**src/rtl/fm_demod_pkg.sv**
```systemverilog
// Shared constants for the FM distance receiver: FSM state encoding and default
// conversion/timing parameters.
package fm_demod_pkg;

    typedef logic [0:0] fm_state_t;

    localparam fm_state_t StIdle    = 1'b0;
    localparam fm_state_t StMeasure = 1'b1;

    localparam int unsigned DefTimeoutCycles = 2048;
    localparam int unsigned DefMinPeriod     = 120;
    localparam int unsigned DefCntMinDist    = 11034;
    localparam int unsigned DefScaleQ8       = 720;
    localparam int unsigned DefMaxDist       = 2000;

endpackage

```
**src/rtl/edge_sync.sv**
```systemverilog
// Two-flop synchronizer for an asynchronous input followed by a registered
// rising-edge detector producing a one-cycle pulse.
module edge_sync
    import fm_demod_pkg::*;
(
    input  logic clk,
    input  logic reset_n,
    input  logic d,
    output logic rise
);

    logic sync1_q;
    logic sync2_q;
    logic prev_q;
    logic rise_q;

    always_ff @(posedge clk or negedge reset_n) begin
        if (!reset_n) begin
            sync1_q <= 1'b0;
            sync2_q <= 1'b0;
            prev_q  <= 1'b0;
            rise_q  <= 1'b0;
        end else begin
            sync1_q <= d;
            sync2_q <= sync1_q;
            prev_q  <= sync2_q;
            rise_q  <= sync2_q & ~prev_q;
        end
    end

    assign rise = rise_q;

endmodule

```
**src/rtl/fm_demod.sv**
```systemverilog
// FM carrier period demodulator: accumulates 2^N_PERIODS_LOG2 carrier periods and
// converts the total into a clamped distance. Optional FM_DEMOD_GLITCH_FILTER_EN.
module fm_demod
    import fm_demod_pkg::*;
#(
    parameter int unsigned WIDTH          = 13,
    parameter int unsigned N_PERIODS_LOG2 = 6,
    parameter int unsigned ACC_WIDTH      = 20,
    parameter int unsigned TIMEOUT_CYCLES = DefTimeoutCycles,
    parameter int unsigned MIN_PERIOD     = DefMinPeriod,
    parameter int unsigned CNT_MIN_DIST   = DefCntMinDist,
    parameter int unsigned SCALE_Q8       = DefScaleQ8,
    parameter int unsigned MAX_DIST       = DefMaxDist
) (
    input  logic             clk,
    input  logic             reset_n,
    input  logic             enable,
    input  logic             fm_in,
    output logic [WIDTH-1:0] distance,
    output logic             valid,
    output logic             lock,
    output logic             timeout
);

    localparam int unsigned PcntW = $clog2(TIMEOUT_CYCLES);
    localparam int unsigned ProdW = ACC_WIDTH + 16;

    localparam logic [PcntW-1:0]     PcntLast = PcntW'(TIMEOUT_CYCLES - 1);
    localparam logic [PcntW-1:0]     PcntOne  = PcntW'(1);
    localparam logic [N_PERIODS_LOG2-1:0] IdxOne = N_PERIODS_LOG2'(1);
    localparam logic [ACC_WIDTH-1:0] CntMin   = ACC_WIDTH'(CNT_MIN_DIST);
    localparam logic [ProdW-1:0]     ScaleW   = ProdW'(SCALE_Q8);
    localparam logic [ProdW-1:0]     MaxDistW = ProdW'(MAX_DIST);
    localparam logic [WIDTH-1:0]     MaxDistO = WIDTH'(MAX_DIST);

`ifdef FM_DEMOD_GLITCH_FILTER_EN
    localparam logic GlitchEn = 1'b1;
`else
    localparam logic GlitchEn = 1'b0;
`endif

    logic edge_pulse;

    edge_sync u_edge_sync (
        .clk     (clk),
        .reset_n (reset_n),
        .d       (fm_in),
        .rise    (edge_pulse)
    );

    fm_state_t                 state_q, state_d;
    logic [PcntW-1:0]          pcnt_q, pcnt_d;
    logic [ACC_WIDTH-1:0]      acc_q, acc_d;
    logic [N_PERIODS_LOG2-1:0] idx_q, idx_d;

    logic                      s1_valid_q;
    logic [ACC_WIDTH-1:0]      s1_diff_q;
    logic                      valid_q;
    logic [WIDTH-1:0]          distance_q;
    logic                      lock_q;

    logic                      accept;
    logic                      win_done;
    logic                      timeout_c;
    logic [31:0]               period_len;
    logic [ACC_WIDTH:0]        acc_sum_wide;
    logic [ACC_WIDTH-1:0]      acc_sum;
    logic [ACC_WIDTH-1:0]      diff;
    logic [ProdW-1:0]          scaled;
    logic [WIDTH-1:0]          clamped;

    assign period_len = 32'(pcnt_q) + 32'd1;

    // Short periods only exist as comparator chatter; they are dropped without
    // disturbing the running period count.
    assign accept = edge_pulse & (~GlitchEn | (period_len >= MIN_PERIOD));

    assign acc_sum_wide = {1'b0, acc_q} + (ACC_WIDTH + 1)'(pcnt_q) + (ACC_WIDTH + 1)'(1);
    assign acc_sum      = acc_sum_wide[ACC_WIDTH] ? '1 : acc_sum_wide[ACC_WIDTH-1:0];

    always_comb begin
        state_d   = state_q;
        pcnt_d    = pcnt_q;
        acc_d     = acc_q;
        idx_d     = idx_q;
        win_done  = 1'b0;
        timeout_c = 1'b0;

        if (!enable) begin
            state_d = StIdle;
            pcnt_d  = '0;
            acc_d   = '0;
            idx_d   = '0;
        end else begin
            case (state_q)
                StIdle: begin
                    pcnt_d = '0;
                    acc_d  = '0;
                    idx_d  = '0;
                    if (edge_pulse) begin
                        state_d = StMeasure;
                    end
                end
                StMeasure: begin
                    if (accept) begin
                        pcnt_d = '0;
                        idx_d  = idx_q + IdxOne;
                        if (idx_q == '1) begin
                            // Closing edge also opens the next window.
                            win_done = 1'b1;
                            acc_d    = '0;
                        end else begin
                            acc_d = acc_sum;
                        end
                    end else if (pcnt_q == PcntLast) begin
                        timeout_c = 1'b1;
                        state_d   = StIdle;
                        pcnt_d    = '0;
                        acc_d     = '0;
                        idx_d     = '0;
                    end else begin
                        pcnt_d = pcnt_q + PcntOne;
                    end
                end
                default: begin
                    state_d = StIdle;
                end
            endcase
        end
    end

    always_ff @(posedge clk or negedge reset_n) begin
        if (!reset_n) begin
            state_q <= StIdle;
            pcnt_q  <= '0;
            acc_q   <= '0;
            idx_q   <= '0;
        end else begin
            state_q <= state_d;
            pcnt_q  <= pcnt_d;
            acc_q   <= acc_d;
            idx_q   <= idx_d;
        end
    end

    assign diff    = (acc_sum >= CntMin) ? '0 : (CntMin - acc_sum);
    assign scaled  = (ProdW'(s1_diff_q) * ScaleW) >> 8;
    assign clamped = (scaled > MaxDistW) ? MaxDistO : scaled[WIDTH-1:0];

    always_ff @(posedge clk or negedge reset_n) begin
        if (!reset_n) begin
            s1_valid_q <= 1'b0;
            s1_diff_q  <= '0;
            valid_q    <= 1'b0;
            distance_q <= '0;
            lock_q     <= 1'b0;
        end else if (!enable) begin
            s1_valid_q <= 1'b0;
            valid_q    <= 1'b0;
            lock_q     <= 1'b0;
        end else begin
            s1_valid_q <= win_done;
            if (win_done) begin
                s1_diff_q <= diff;
            end
            valid_q <= s1_valid_q;
            if (s1_valid_q) begin
                distance_q <= clamped;
            end
            if (timeout_c) begin
                lock_q <= 1'b0;
            end else if (s1_valid_q) begin
                lock_q <= 1'b1;
            end
        end
    end

    assign distance = distance_q;
    assign valid    = valid_q;
    assign lock     = lock_q;
    assign timeout  = timeout_c;

endmodule

```
**config.mk**
```make
export PLATFORM = asap7
export DESIGN_NAME = fm_demod
export DESIGN_NICKNAME = d
export VERILOG_FILES = /design/src/rtl/fm_demod_pkg.sv /design/src/rtl/edge_sync.sv /design/src/rtl/fm_demod.sv
export SDC_FILE = /design/constraint.sdc
export NUM_CORES = 1
export LEC_CHECK = 0
export BUFFER_PORTS_ARGS = -buffer_cell BUFx2_ASAP7_75t_R
export CORE_ASPECT_RATIO = 1.1
export CORE_UTILIZATION = 55
export CORNER = WC
export CTS_CLUSTER_DIAMETER = 8
export DETAILED_ROUTE_END_ITERATION = 10
export PLACE_DENSITY = 0.75
export SLEW_MARGIN = 15
export SYNTH_ARGS = -nofsm -noshare
export SYNTH_HDL_FRONTEND = slang
export SYNTH_SLANG_ARGS = --single-unit
```
**constraint.sdc**
```tcl
# times in ps, capacitances in fF
create_clock -name clk -period 1500 [get_ports clk]
set_clock_uncertainty 15 [all_clocks]
set_input_delay 300 -clock clk [delete_from_list [all_inputs] [get_ports clk]]
set_output_delay 300 -clock clk [all_outputs]
set_load 3 [all_outputs]
```
# Word-level counts from Yosys, hierarchy flattened
# Cells that the tools add are included.
# totals
latchBits	0
ram_bits	0
regBits	78
romBits	0
word_cells	64
memories	0
# classes
add_sub_neg	5
n_shift	0
eq_ne	4
n_reduce_logical	2
n_bitwise	3
magnitude_cmp	2
n_mux	34
mul	1
div	0
# op_table
operator	n
2-to-1 mux 20 bit	6
case mux 20 bit (2 select lines)	1
2-to-1 mux 11 bit	3
multiplier 20 x 6 -> 26 bit (second input constant)	1
greater-than comparator 22 x 11 -> 1 bit (second input constant)	1
case mux 11 bit (2 select lines)	1
adder 20 x 11 -> 21 bit	1
adder 21 x 1 -> 21 bit (second input constant)	1
>= comparator 20 x 14 -> 1 bit (second input constant)	1
subtractor 14 x 20 -> 20 bit (first input constant)	1
2-to-1 mux 6 bit	3
2-to-1 mux 1 bit	17
2-to-1 mux 13 bit	1
case mux 6 bit (2 select lines)	1
adder 11 x 1 -> 11 bit (second input constant)	1
equality test 11 bit (second input constant)	1
adder 6 x 1 -> 6 bit (second input constant)	1
equality test 6 bit (second input constant)	1
!= test 4 x 2 -> 1 bit (second input constant)	1
AND reduction 2 bit	2
!= test 3 x 1 -> 1 bit (second input constant)	1
NOT 1 bit	2
case mux 1 bit (2 select lines)	1
bitwise AND 1 bit	1

# Longest topological paths before layout
# Gate-level depths: netlist of run 1.
# depth
depth_word	7
depth_mapped	24
depth_no_buf	22

# Modules after synthesis
# A second synthesis of run 1 with hierarchy kept.
# hier_totals
cells_unflattened	770
area_unflattened_um2	102.264
# by_module_without_submodules
module	area_each_um2	instances	cells_per_inst	seq_area_each_um2
fm_demod	100.383	1	761	25.019
edge_sync	1.881	1	9	1.516

# Worst setup path after synthesis of run 1
# OpenSTA, ideal clock, no wires.
# synth_timing
path_type	register -> register
start	reg pcnt_q[0]
end	reg s1_diff_q[10]
t_arrival_ps	1085.8
period_less_slack_ps	1111.9
path_buffers	3
t_required_ps	1473.8
path_stages_with_launch	25
setup_slack_ps	388.1
cell_sequence	DFFASRHQNx1 -> BUFx2 -> AND2x2 -> FAx1 -> INVx1 -> MAJx2 -> MAJx2 -> OA21x2 -> OR3x1 -> AO22x1 -> MAJx2 -> MAJx2 -> INVx1 -> FAx1 -> OR2x2 -> NOR3x1 -> BUFx2 -> AOI21x1 -> OR4x1 -> NOR3x1 -> AND4x1 -> AO21x1 -> NOR2x1 -> AO32x1 -> BUFx2
# synth_between
elab_chain_len	5
elab_cells_between_ends	6
classes_between	3 x add/sub; 1 x order compare; 2 x mux
# synth_rtl
element	line_no	rtl
from (decl)	fm_demod.sv:52	logic [PcntW-1:0] pcnt_q, pcnt_d;
from (signal assigned)	fm_demod.sv:140	pcnt_q <= pcnt_d;
adder 20 x 11 -> 21 bit (*)	fm_demod.sv:78	assign acc_sum_wide = {1'b0, acc_q} + (ACC_WIDTH + 1)'(pcnt_q) + (ACC_WIDTH + 1)'(1);
adder 21 x 1 -> 21 bit (*)	fm_demod.sv:78	
2-to-1 mux 20 bit (*)	fm_demod.sv:79	assign acc_sum = acc_sum_wide[ACC_WIDTH] ? '1 : acc_sum_wide[ACC_WIDTH-1:0];
subtractor 14 x 20 -> 20 bit / >= comparator 20 x 14 -> 1 bit (equally long branches)	fm_demod.sv:146	assign diff = (acc_sum >= CntMin) ? '0 : (CntMin - acc_sum);
2-to-1 mux 20 bit (*)	fm_demod.sv:146	
to (signal assigned)	fm_demod.sv:164	s1_diff_q <= diff;
to (decl)	fm_demod.sv:57	logic [ACC_WIDTH-1:0] s1_diff_q;
# Every way passes the cells marked *; elsewhere a longest branch is shown, timed or not.
# A chain may end at the register's enable or synchronous reset.

# Worst setup path after layout of run 1
# Same ends and word-level chain as after synthesis.

==> impl_summary.md, run 1 <==
STA
The slew at the pin with the worst max-slew slack is 244 ps. Setup repair after global routing left no endpoint under its margin. The number of hold-slack violations in the final timing report is 0. For this run, the top clock speed supported by timing is 0.847 GHz. The total negative slack is 0 ps. The routed design could run at a clock period as short as 1180 ps. On the final layout, the worst hold slack is 55.6 ps. In this run the tightest slew margin relative to its limit is 23.6%.

In the finished design, the share of the clock period the worst path needs comes to 78.7%. The total setup violations reported at the end of the flow is 0. The max-slew violation total from the final report came to 0.

Setup path
The category of the critical setup timing path is flip-flop to flip-flop. The worst register-to-register path has a setup slack of 320 ps. STA puts the critical path data required time at 1574 ps. For the worst flop-to-flop path, the logic depth is 21. The startpoint identified for the worst register-to-register timing path is pcnt_q[0]. The worst setup path is captured at a flip-flop.

At the worst endpoint, the arrival time is 1254 ps. The largest driver fanout on the critical path is 12. The worst setup path is launched from a flip-flop. The reg-to-reg critical path endpoint is s1_diff_q[10].

Clock network
After clock tree synthesis, the clock-pin slew on the worst setup and hold paths is 39 ps. Hold repair after CTS inserted 0 buffers. The maximum level of the CTS H-tree is 3.

The clock passes through at most 2 buffers. The number of clock buffers added by TritonCTS is 9. Clock latency on the worst-skew pair, taken at its later pin, is 96 ps. Buffers added to address setup during post-CTS repair amount to 0. The CTS tree is done.

The number of sinks handled by clock tree synthesis is 70. CTS placed an instance of BUFx4_ASAP7_75t_R at the clock tree root. The number of gates given a new drive strength after cts is 0.

Floorplan
The cell row count is 52. The region available for standard cell placement spans 180 sq um. The floorplan step defined a die boundary enclosing 239 sq um.

The number of primary I/O pins is 20. The die extent in x is 14.8 um. The die is 16.1 um tall.

The starting density of the core is 55.5%.

Power and ir drop
In this run the static leakage power is 1160 nW. In this run the power density over the cells is 810 nW/um^2. The worst-case IR drop observed on VDD is 0.418 mV.

Yosys
The count of cell types in the netlist is 48. The instance count of the mapped netlist is 750. In the post-synthesis netlist, the biggest area contributors are DFFASRHQNx1_ASAP7_75t_R (27%), XNOR2x2_ASAP7_75t_R (6.9%), XOR2x2_ASAP7_75t_R (4.3%). In the synthesized netlist the async set-or-reset flop fraction comes to 100%. The most used flip-flop cell after synthesis is DFFASRHQNx1_ASAP7_75t_R.

In this run the cell area of the synthesized design comes to 99.8 sq um. The post-synthesis register bit count is 70. The top cell type's share of synthesized area is 26.6%.

The largest area contributor in the synthesized netlist is DFFASRHQNx1_ASAP7_75t_R. For this run, the number of Yosys warnings is 1. The average size of a mapped cell is 0.133 sq um. The sequential cell area fraction in the yosys report is 26.6%.

Global routing
Global routing used 9.09% of the available tracks across all layers. The aggregate global routing overflow is 0. The first global-routing pass estimated 2930 um of wire. Entering global routing, the biggest net connects 41 pins.

The number of global-route vias before repair is 6308.

Hold path
Counting instances, the worst hold path has a depth of 1. The tightest min-delay check is of the flip-flop to flip-flop type. The hold-critical path endpoint is u_edge_sync.prev_q. The worst min-delay path startpoint is u_edge_sync.sync2_q.

Status
The flow ran to the end, and the final reports show no timing, DRC or antenna violations.

Drt
Summed over all layers, the routed wires come to 1770 um. After detailed routing, the number of vias per cell comes to 7.48. The pre-antenna-repair detailed-routing pass consisted of 6 iterations. The wire length per cell after detailed routing is 1.96 um.

The detailed-route DRC error count is 0. The routed layout has 6785 vias. Once detail routing completed, the nets flagged for antenna violations numbered 0. For this block, the initial DRC count from the detailed router was 152.

Place
The placement-stage cell area is 103 sq um. Detailed placement finished with a half-perimeter wire length of 1410 um. The number of port buffers is 17. The placer congestion estimate is 0.606. The cell count after placement is 891.

Job
Max-cap violations in this run came to 0.

Finish
The signed area change from the synthesized netlist to the final layout is 4.82%. The number of nets in the layout is 816. Cells with a size suffix above 1 make up 31.3% of the layout. With fillers left out, the area of the finished cells amounts to 105 sq um.

The antenna diode count is 0. Excluding fillers, the count of instances in the completed layout stands at 907.
## through the flow
| stage | util (%) | total power [mW] | worst slack, ps |
|---|---|---|---|
| 2_1_floorplan | - | 0.0519 | 388 |
| 3_3_place_gp | 57.1 | 0.0535 | 345 |
| 3_5_place_dp | 57.1 | 0.0539 | 329 |
| 4_1_cts | 58.2 | 0.0848 | 321 |
| 5_1_grt | 58.2 | 0.0875 | 277 |
| 6_report | 58.2 | 0.0847 | 320 |
## sequential cells by signal, summed over array words and instances, names as in the netlist
name / cells
u_edge_sync.prev_q: 1
valid: 1
acc_q: 20
idx_q: 6
pcnt_q: 11
s1_diff_q: 14
u_edge_sync.sync1_q: 1
lock: 1
u_edge_sync.sync2_q: 1
state_q: 1
s1_valid_q: 1
u_edge_sync.rise: 1
distance: 11
## routing by layer
metal	vias up	GRT usage, %	share of wire [%]	routed length, um
M3	336	21.0	56	998
M4	37	1.65	7.0	124
M6	0	0	0	0
M5	0	2.01	2.2	39
M7	-	0	0	0
M2	3810	19.0	34	612
M1	2602	-	-	-
## worst max-delay path, cell delays in order (launching register included)
cell and delay [ps]:
DFFASRHQNx1_ASAP7_75t_R 141, AND2x2_ASAP7_75t_R 58, FAx1_ASAP7_75t_R 43, INVx1_ASAP7_75t_R 29, MAJx2_ASAP7_75t_R 49, MAJx2_ASAP7_75t_R 50
OA21x2_ASAP7_75t_R 42, OR3x1_ASAP7_75t_R 58, AO22x1_ASAP7_75t_R 48, MAJx2_ASAP7_75t_R 44, MAJx2_ASAP7_75t_R 42, INVx1_ASAP7_75t_R 19
FAx1_ASAP7_75t_R 48, OR2x2_ASAP7_75t_R 62, NOR3x1_ASAP7_75t_R 81, AOI21x1_ASAP7_75t_R 59, OR4x1_ASAP7_75t_R 69, NOR3x1_ASAP7_75t_R 23
AND4x1_ASAP7_75t_R 55, AO21x1_ASAP7_75t_R 43, NOR2x1_ASAP7_75t_R 39, AO32x1_ASAP7_75t_R 52
## cells in the final DEF (no fill, tap or decap), drive strengths merged, types with 4 or more instances in the layout
cell	count
AND2	31
AND3	37
AND4	10
AO21	43
AO22	14
AO221	4
AO31	4
AO32	19
AOI21	10
AOI211	7
AOI22	4
AOI221	4
BUF	30
DFFASRHQN	70
FA	14
INV	78
MAJ	13
NAND2	34
NOR2	27
NOR3	5
OA21	33
OA211	17
OA22	4
OA31	5
OAI21	24
OAI22	13
OR2	30
OR3	42
OR4	13
TIEHI	70
XNOR2	52
XOR2	28
## cell families after synthesis
logic type,share of synthesized area [%]
AOI/OAI and AO/OA,26.0
xor gates and xnor gates,13.0
adders and majority gates,4.57
buffers and inverters,7.96
DFF,26.6
other,0.0877
and+or+nand+nor,21.8
## power breakdown
part           internal [mW]  switching [mW]
Clock                 0.0140          0.0175
Sequential            0.0265         0.00106
Combinational         0.0119          0.0126
Total                 0.0524          0.0312
## cells in the mapped netlist (all sizes together) (17+ instances only)
library cell  number
INV               74
DFFASRHQN         70
BUF               52
XNOR2             52
AO21              43
OR3               42
AND3              37
NAND2             34
OA21              33
AND2              31
OR2               30
XOR2              28
NOR2              27
OAI21             24
AO32              19
OA211             17
## final cells by class
class	count	area, sq um
Clock inverter	5	0.685
Multi-Input combinational cell	552	65.2
Clock buffer	11	1.30
Inverter	74	3.28
Tap cell	104	3.03
Timing Repair Buffer	19	1.40
Sequential cell	70	26.5
Fill cell	905	75.1
Tie cell	72	3.15
## how the worst max path moves through the flow
stage / slack [ps] / start / end / cells past startpoint
after floorplan: 388 / pcnt_q[0] / s1_diff_q[10] / 24
after global placement: 345 / pcnt_q[0] / s1_diff_q[10] / 21
after detailed placement: 329 / pcnt_q[0] / s1_diff_q[10] / 21
after CTS: 321 / pcnt_q[0] / s1_diff_q[8] / 21
after global routing: 277 / pcnt_q[0] / s1_diff_q[8] / 22
final: 320 / pcnt_q[0] / s1_diff_q[10] / 21
Note: power is estimated with default switching activity, not from simulation.
==> inputs of run 2 (changes only) <==
- PLACE_DENSITY: 0.75 -> 0.78
- clock period: 1500 -> 990 ps (I/O delays scaled with it)
==> impl_summary.md, run 2 (synthesized netlist as in run 1, its figures left out) <==
Status
Outcome: complete, no violations (unchanged).

Power and ir drop
The total net switching power came to 0.0525 mW (was 0.0312 mW). The part of the total power dissipated in combinational logic is 31.9% (was 30.1%). The worst vdd rail ir drop is 0.714 mV (was 0.418 mV).

The ratio of total power to cell area is 1200 nW/um^2 (was 810 nW/um^2). The clock power share is 37.1% (was 37.2%). The fraction of power spent switching nets is 39.8% (was 36.8%). The post-route total power is 0.132 mW (was 0.0847 mW).

The total leakage power is 1260 nW (was 1160 nW). The part of the total power dissipated in sequential elements is 31.1% (was 32.7%). The design internal power was 0.0782 mW (was 0.0524 mW).

Finish
The signed area change from the synthesized netlist to the final layout is 10.6% (was 4.82%). The number of non-filler instances in the completed layout was 969 (was 907). The post-route cell area is 110 sq um (was 105 sq um).

Leading cell types in the layout, fill and taps excluded: BUFx2_ASAP7_75t_R (73), INVx1_ASAP7_75t_R (70), DFFASRHQNx1_ASAP7_75t_R (70), TIEHIx1_ASAP7_75t_R (70), XNOR2x2_ASAP7_75t_R (43) (was INVx1_ASAP7_75t_R (72), DFFASRHQNx1_ASAP7_75t_R (70), TIEHIx1_ASAP7_75t_R (70), XNOR2x2_ASAP7_75t_R (43), AO21x1_ASAP7_75t_R (43)). Biggest regs: acc_q: 20 flops, s1_diff_q: 14 flops (unchanged). The number of nets in the layout is 878 (was 816). The most common cell after layout, fill and taps aside is BUFx2_ASAP7_75t_R (was INVx1_ASAP7_75t_R). The antenna diode count is 0 (unchanged).

The register with the highest flop count is acc_q (unchanged). The number of flip-flops under the largest register name was 20 (unchanged). The final design utilization came to 61.4% (was 58.2%). The share of post-route cells with drive strength above 1 is 37.3% (was 31.3%).

Setup path
The startpoint of the lowest-slack register-to-register path is s1_diff_q[1] (was pcnt_q[0]). The critical path data required time was 1045 ps (was 1574 ps). The signal arrival time at the worst endpoint came to 1041 ps (was 1254 ps). The category of the critical setup timing path is flip-flop to flip-flop (unchanged). The launching instance or port of the critical path is s1_diff_q[1] (was pcnt_q[0]). The cell depth of the worst flop-to-flop path was 17 (was 21).

The nature of the critical path startpoint is a flip-flop (unchanged). The largest driver fanout on the critical path was 4 (was 12). The critical path endpoint category is a flip-flop (unchanged).

Global routing
The all-layer global routing usage was 9.37% (was 9.09%). The global-route wire length before repair is 3030 um (was 2930 um). The aggregate global routing overflow came to 0 (unchanged). The pin count of the biggest net entering global routing is 46 (was 41). The number of global-route vias before repair came to 6628 (was 6308).

Floorplan
The die extent in x is 14.8 um (unchanged). The number of primary I/O pins came to 20 (unchanged). The die boundary height is 16.1 um (unchanged).

The overall die area is 239 sq um (unchanged). The starting density of the core is 55.5% (unchanged). The core region area is 180 sq um (unchanged). The cell row count is 52 (unchanged).

Clock network
The count of hold-fix buffers inserted at cts is 0 (unchanged). The buffer levels on the longest clock path is 2 (unchanged). The maximum level of the CTS H-tree is 3 (unchanged). The register clock-pin slew on the reported worst setup and hold paths is 45 ps (was 39 ps). The number of sinks handled by clock tree synthesis came to 70 (unchanged). The CTS root buffer is BUFx4_ASAP7_75t_R (unchanged). The clock latency of the later-clocked register in the worst-skew pair was 98 ps (was 96 ps). The CTS tree is done (unchanged). The number of buffers created by CTS is 9 (unchanged).

Drt
The detailed-route DRC error count came to 0 (unchanged). The total routed wire length on the M2 layer is 594 um (was 612 um). The wire length per cell after detailed routing is 1.89 um (was 1.96 um). The count of TritonRoute iterations in the first routing pass came to 4 (was 6). The wire length on M3 is 1060 um (was 998 um). The remaining number of nets flagged by the antenna check after routing is 0 (unchanged). The via density per instance is 7.31 (was 7.48). The overall via count from detail_route was 7083 (was 6785). The number of DRC violations after detailed-routing iteration 0 is 178 (was 152). The final routed wirelength across all metal layers is 1830 um (was 1770 um). The wire length on M4 is 127 um (was 124 um).

STA
The max-slew headroom at the worst pin is 24.1% (was 23.6%). The slew at the pin with the worst max-slew slack is 243 ps (was 244 ps). The final critical-path share of the clock period is 99.6% (was 78.7%).

The final worst hold slack came to 53.7 ps (was 55.6 ps). The max-slew violation total from the final report came to 0 (unchanged). The total negative slack is 0 ps (unchanged).

The final critical-path setup slack is 4.23 ps (was 320 ps). The minimum clock period after layout came to 986 ps (was 1180 ps). The total setup violations reported at the end of the flow was 0 (unchanged).

Unrepaired setup endpoints after global routing: yes (was no). The highest attainable clock frequency was 1.01 GHz (was 0.847 GHz). The number of hold-slack violations in the final timing report is 0 (unchanged).

Hold path
The instance count along the most critical hold path came to 1 (unchanged). The worst min-delay path startpoint is u_edge_sync.sync1_q (was u_edge_sync.sync2_q). The worst hold path class is flip-flop to flip-flop (unchanged).

Place
The cell count after placement was 932 (was 891). The post-detailed-placement half-perimeter wirelength is 1470 um (was 1410 um). The placer congestion estimate is 0.588 (was 0.606). The worst-case setup slack after placement is -24.1 ps (was 329 ps).

The number of port buffers is 17 (unchanged). The placement-stage cell area is 106 sq um (was 103 sq um).

Job
The number of max-cap violations is 0 (unchanged).
run 2: cell types whose count changed in the layout (fill, tap and decap cells not counted), sizes merged:
cell,before,now
BUF,30,90
CKINVDC,1,4
INV,78,77
run 2: layout make-up:
class | count | area [sq um]
clock inverters | 7 | 1.71
fillers | 899 | 69.3
repair buffers | 81 | 6.08
clock buffers | 9 | 0.919
tie cells | 72 | 3.15
multi-input cells | 552 | 65.6
well taps | 104 | 3.03
flip-flops and latches | 70 | 26.5
inverters | 74 | 3.31
run 2: path summary, 6_finish.rpt:
| kind | endpoint | slack (ps) |
|---|---|---|
| worst max register to register | distance[8] | 4 |
| min in group asynchronous | distance[7] | 107 |
| worst min register to register | u_edge_sync.sync2_q | 54 |
| worst min-delay path | u_edge_sync.sync2_q | 54 |
| max in group asynchronous | acc_q[13] | 637 |
| worst max-delay path | distance[8] | 4 |
run 2: power by group through the flow:
stage	clock network [mW]	logic (mW)	registers (mW)
floorplan	0	0.0359	0.0422
global placement	0	0.0400	0.0423
detailed placement	0	0.0406	0.0424
CTS	0.0495	0.0414	0.0410
global route	0.0513	0.0440	0.0411
finish	0.0489	0.0421	0.0410
run 2: critical path, cell delays in order, from the launching register on:
cell	delay, ps
DFFASRHQNx1_ASAP7_75t_R	113
BUFx3_ASAP7_75t_R	42
FAx1_ASAP7_75t_R	102
BUFx3_ASAP7_75t_R	43
AND3x1_ASAP7_75t_R	27
OA21x2_ASAP7_75t_R	43
OA221x2_ASAP7_75t_R	55
OR3x1_ASAP7_75t_R	58
FAx1_ASAP7_75t_R	60
NOR2x1_ASAP7_75t_R	32
AOI221x1_ASAP7_75t_R	37
AO31x2_ASAP7_75t_R	43
AO22x2_ASAP7_75t_R	36
AO211x2_ASAP7_75t_R	40
AO221x1_ASAP7_75t_R	44
AND5x1_ASAP7_75t_R	64
AO211x2_ASAP7_75t_R	58
OA31x2_ASAP7_75t_R	44
run 2: timing repair:
action,in CTS,in global routing
gates resized for setup,0,10
pin swaps,15,26
setup buffers,10,11
setup endpoints to repair,22,22
endpoints found under the hold margin,0,0
run 2: per-layer routing:
| metal | part of all wire, % | up-vias | GRT usage [%] |
|---|---|---|---|
| M7 | 0 | - | 0 |
| M6 | 0 | 0 | 0 |
| M5 | 2.7 | 0 | 2.48 |
| M4 | 6.9 | 41 | 1.54 |
| M3 | 58 | 366 | 22.0 |
| M2 | 32 | 3955 | 18.9 |
| M1 | - | 2721 | - |
==> inputs of run 3 (changes only) <==
- CTS_BUF_LIST: not set -> BUFx8_ASAP7_75t_R BUFx16f_ASAP7_75t_R
==> impl_summary.md, run 3 (synthesized netlist as in run 1, its figures left out) <==
STA
The final critical-path share of the clock period is 100% (was 99.6%). The minimum clock period after layout was 994 ps (was 986 ps). The max-slew violation total from the final report is 0 (unchanged). The slew at the pin with the worst max-slew slack is 243 ps (about the same). The total negative slack is -5.93 ps (was 0 ps). The number of hold-slack violations in the final timing report was 0 (unchanged). Unrepaired setup endpoints after global routing: yes (unchanged). The highest attainable clock frequency is 1.01 GHz (about the same). The total setup violations reported at the end of the flow came to 4 (was 0).

The final critical-path setup slack is -4.19 ps (was 4.23 ps). The max-slew headroom at the worst pin is 23.9% (was 24.1%). The final worst hold slack was 54.3 ps (was 53.7 ps).

Place
The cell count after placement is 932 (unchanged). The placement-stage cell area came to 106 sq um (unchanged). The placer congestion estimate is 0.588 (unchanged). The number of port buffers is 17 (unchanged). The post-detailed-placement half-perimeter wirelength is 1470 um (unchanged).

Floorplan
The cell row count is 52 (unchanged). The number of primary I/O pins came to 20 (unchanged). The overall die area is 239 sq um (unchanged). The die boundary height is 16.1 um (unchanged). The die extent in x is 14.8 um (unchanged).

The starting density of the core is 55.5% (unchanged). The core region area came to 180 sq um (unchanged).

Setup path
The largest driver fanout on the critical path is 4 (unchanged). The critical path data required time is 1024 ps (was 1045 ps). The reg-to-reg critical path endpoint was distance[8] (unchanged). The nature of the critical path startpoint is a flip-flop (unchanged). The category of the critical setup timing path is flip-flop to flip-flop (unchanged). The cell depth of the worst flop-to-flop path is 17 (unchanged). The flop-to-flop setup slack is -4 ps (was 4 ps). The signal arrival time at the worst endpoint is 1028 ps (was 1041 ps). The startpoint of the lowest-slack register-to-register path is s1_diff_q[1] (unchanged). The critical path endpoint category is a flip-flop (unchanged).

Drt
The total routed wire length on the M2 layer was 599 um (was 594 um). The via density per instance is 7.44 (was 7.31). The overall via count from detail_route was 7177 (was 7083). The count of TritonRoute iterations in the first routing pass is 4 (unchanged). The number of DRC violations after detailed-routing iteration 0 came to 156 (was 178). The final routed wirelength across all metal layers is 1870 um (was 1830 um). The wire length on M4 is 136 um (was 127 um).

The wire length on M3 was 1080 um (was 1060 um). The wire length per cell after detailed routing was 1.93 um (was 1.89 um). The detailed-route DRC error count is 0 (unchanged). The remaining number of nets flagged by the antenna check after routing is 0 (unchanged).

Power and ir drop
The part of the total power dissipated in sequential elements is 28.7% (was 31.1%). The part of the total power dissipated in combinational logic is 29.2% (was 31.9%). The worst vdd rail ir drop is 0.738 mV (was 0.714 mV).

The fraction of power spent switching nets was 36.9% (was 39.8%). The ratio of total power to cell area came to 1300 nW/um^2 (was 1200 nW/um^2). The clock power share came to 42.2% (was 37.1%).

The design internal power is 0.0896 mW (was 0.0782 mW). The total net switching power is 0.0531 mW (was 0.0525 mW). The total leakage power is 1270 nW (was 1260 nW).

Finish
The signed area change from the synthesized netlist to the final layout was 10.9% (was 10.6%). The number of flip-flops under the largest register name is 20 (unchanged). The number of nets in the layout came to 874 (was 878). The final design utilization was 61.6% (was 61.4%). The antenna diode count came to 0 (unchanged). Leading cell types in the layout, fill and taps excluded: BUFx2_ASAP7_75t_R (71), INVx1_ASAP7_75t_R (70), DFFASRHQNx1_ASAP7_75t_R (70), TIEHIx1_ASAP7_75t_R (70), XNOR2x2_ASAP7_75t_R (43) (was BUFx2_ASAP7_75t_R (73), INVx1_ASAP7_75t_R (70), DFFASRHQNx1_ASAP7_75t_R (70), TIEHIx1_ASAP7_75t_R (70), XNOR2x2_ASAP7_75t_R (43)). The most common cell after layout, fill and taps aside is BUFx2_ASAP7_75t_R (unchanged). Biggest regs: acc_q: 20 flops, s1_diff_q: 14 flops (unchanged).

The number of non-filler instances in the completed layout is 965 (was 969). The share of post-route cells with drive strength above 1 is 37.0% (was 37.3%). The register with the highest flop count is acc_q (unchanged). The post-route cell area was 111 sq um (was 110 sq um).

Clock network
The buffer levels on the longest clock path is 2 (unchanged). The number of sinks handled by clock tree synthesis is 70 (unchanged). The CTS root buffer is BUFx8_ASAP7_75t_R (was BUFx4_ASAP7_75t_R). The maximum level of the CTS H-tree came to 3 (unchanged). The clock latency of the later-clocked register in the worst-skew pair was 80 ps (was 98 ps). The register clock-pin slew on the reported worst setup and hold paths is 29 ps (was 45 ps). The CTS tree is done (unchanged). The number of buffers created by CTS is 9 (unchanged).

Job
The number of max-cap violations is 0 (unchanged).

Status
Outcome: complete, but fails checks (was complete, no violations). The checks that failed: setup timing.

Hold path
The worst min-delay path startpoint is u_edge_sync.sync1_q (unchanged). The instance count along the most critical hold path is 1 (unchanged). The hold-critical path endpoint is u_edge_sync.sync2_q (unchanged). The worst hold path class is flip-flop to flip-flop (unchanged).

Global routing
The global-route wire length before repair came to 3070 um (was 3030 um). The aggregate global routing overflow is 0 (unchanged). The pin count of the biggest net entering global routing was 46 (unchanged). The number of global-route vias before repair is 6682 (was 6628). The all-layer global routing usage came to 9.46% (was 9.37%).
run 3: worst max-delay path, cell delays in order, from the launching register on:
cell and delay (ps):
DFFASRHQNx1_ASAP7_75t_R 113, XOR2x2_ASAP7_75t_R 67, INVx2_ASAP7_75t_R 14, FAx1_ASAP7_75t_R 80, XNOR2x2_ASAP7_75t_R 77, AND2x2_ASAP7_75t_R 33
AO32x1_ASAP7_75t_R 44, OR3x1_ASAP7_75t_R 58, FAx1_ASAP7_75t_R 59, NOR2x1_ASAP7_75t_R 37, AOI221x1_ASAP7_75t_R 37, AO31x2_ASAP7_75t_R 41
AO22x2_ASAP7_75t_R 38, AO211x2_ASAP7_75t_R 40, AO221x1_ASAP7_75t_R 42, AND5x1_ASAP7_75t_R 67, AO211x2_ASAP7_75t_R 57, OA31x2_ASAP7_75t_R 44
run 3: power groups by stage:
stage	registers, mW	clock network [mW]	logic, mW
finish	0.0413	0.0607	0.0420
global placement	0.0423	0	0.0400
CTS	0.0414	0.0613	0.0411
global route	0.0414	0.0633	0.0439
floorplan	0.0422	0	0.0359
detailed placement	0.0424	0	0.0406
run 3: layout make-up:
| class | count | area (sq um) |
|---|---|---|
| clock buffer | 9 | 1.57 |
| clock inverter | 7 | 1.71 |
| fill | 903 | 69.0 |
| inverter | 74 | 3.31 |
| multi-input combinational | 552 | 65.6 |
| sequential | 70 | 26.5 |
| tap | 104 | 3.03 |
| tie | 72 | 3.15 |
| timing repair buffer | 77 | 5.76 |
run 3: per-layer routing:
layer	global-route usage [%]	up-vias	share of wire, %
M1	-	2711	-
M2	19.1	4044	32
M3	22.4	384	58
M4	1.62	38	7.3
M5	2.19	0	2.5
M6	0	0	0
M7	0	-	0
run 3: how the worst max path moves through the flow:
stage / from / end / slack [ps] / cells after the start
floorplan: acc_q[0] / s1_diff_q[10] / -67 / 23
global placement: s1_diff_q[2] / distance[4] / 4 / 15
detailed placement: s1_diff_q[2] / distance[4] / -24 / 15
CTS: pcnt_q[0] / s1_diff_q[10] / -0.03 / 22
global route: s1_diff_q[2] / distance[8] / -27 / 17
finish: s1_diff_q[1] / distance[8] / -4 / 17
run 3: per-stage QoR:
step	setup WS [ps]	power (mW)
floorplan	-66.9	0.0781
global placement	4.02	0.0824
CTS	-0.0304	0.144
detailed placement	-24.1	0.0830
global route	-27.0	0.149
finish	-4.19	0.144
run 3: timing repair:
item,4_1_cts,5_1_grt
endpoints found under the setup margin,21,22
setup buffers,6,11
pin swaps,14,35
resized for setup,2,7
hold buffers,0,0
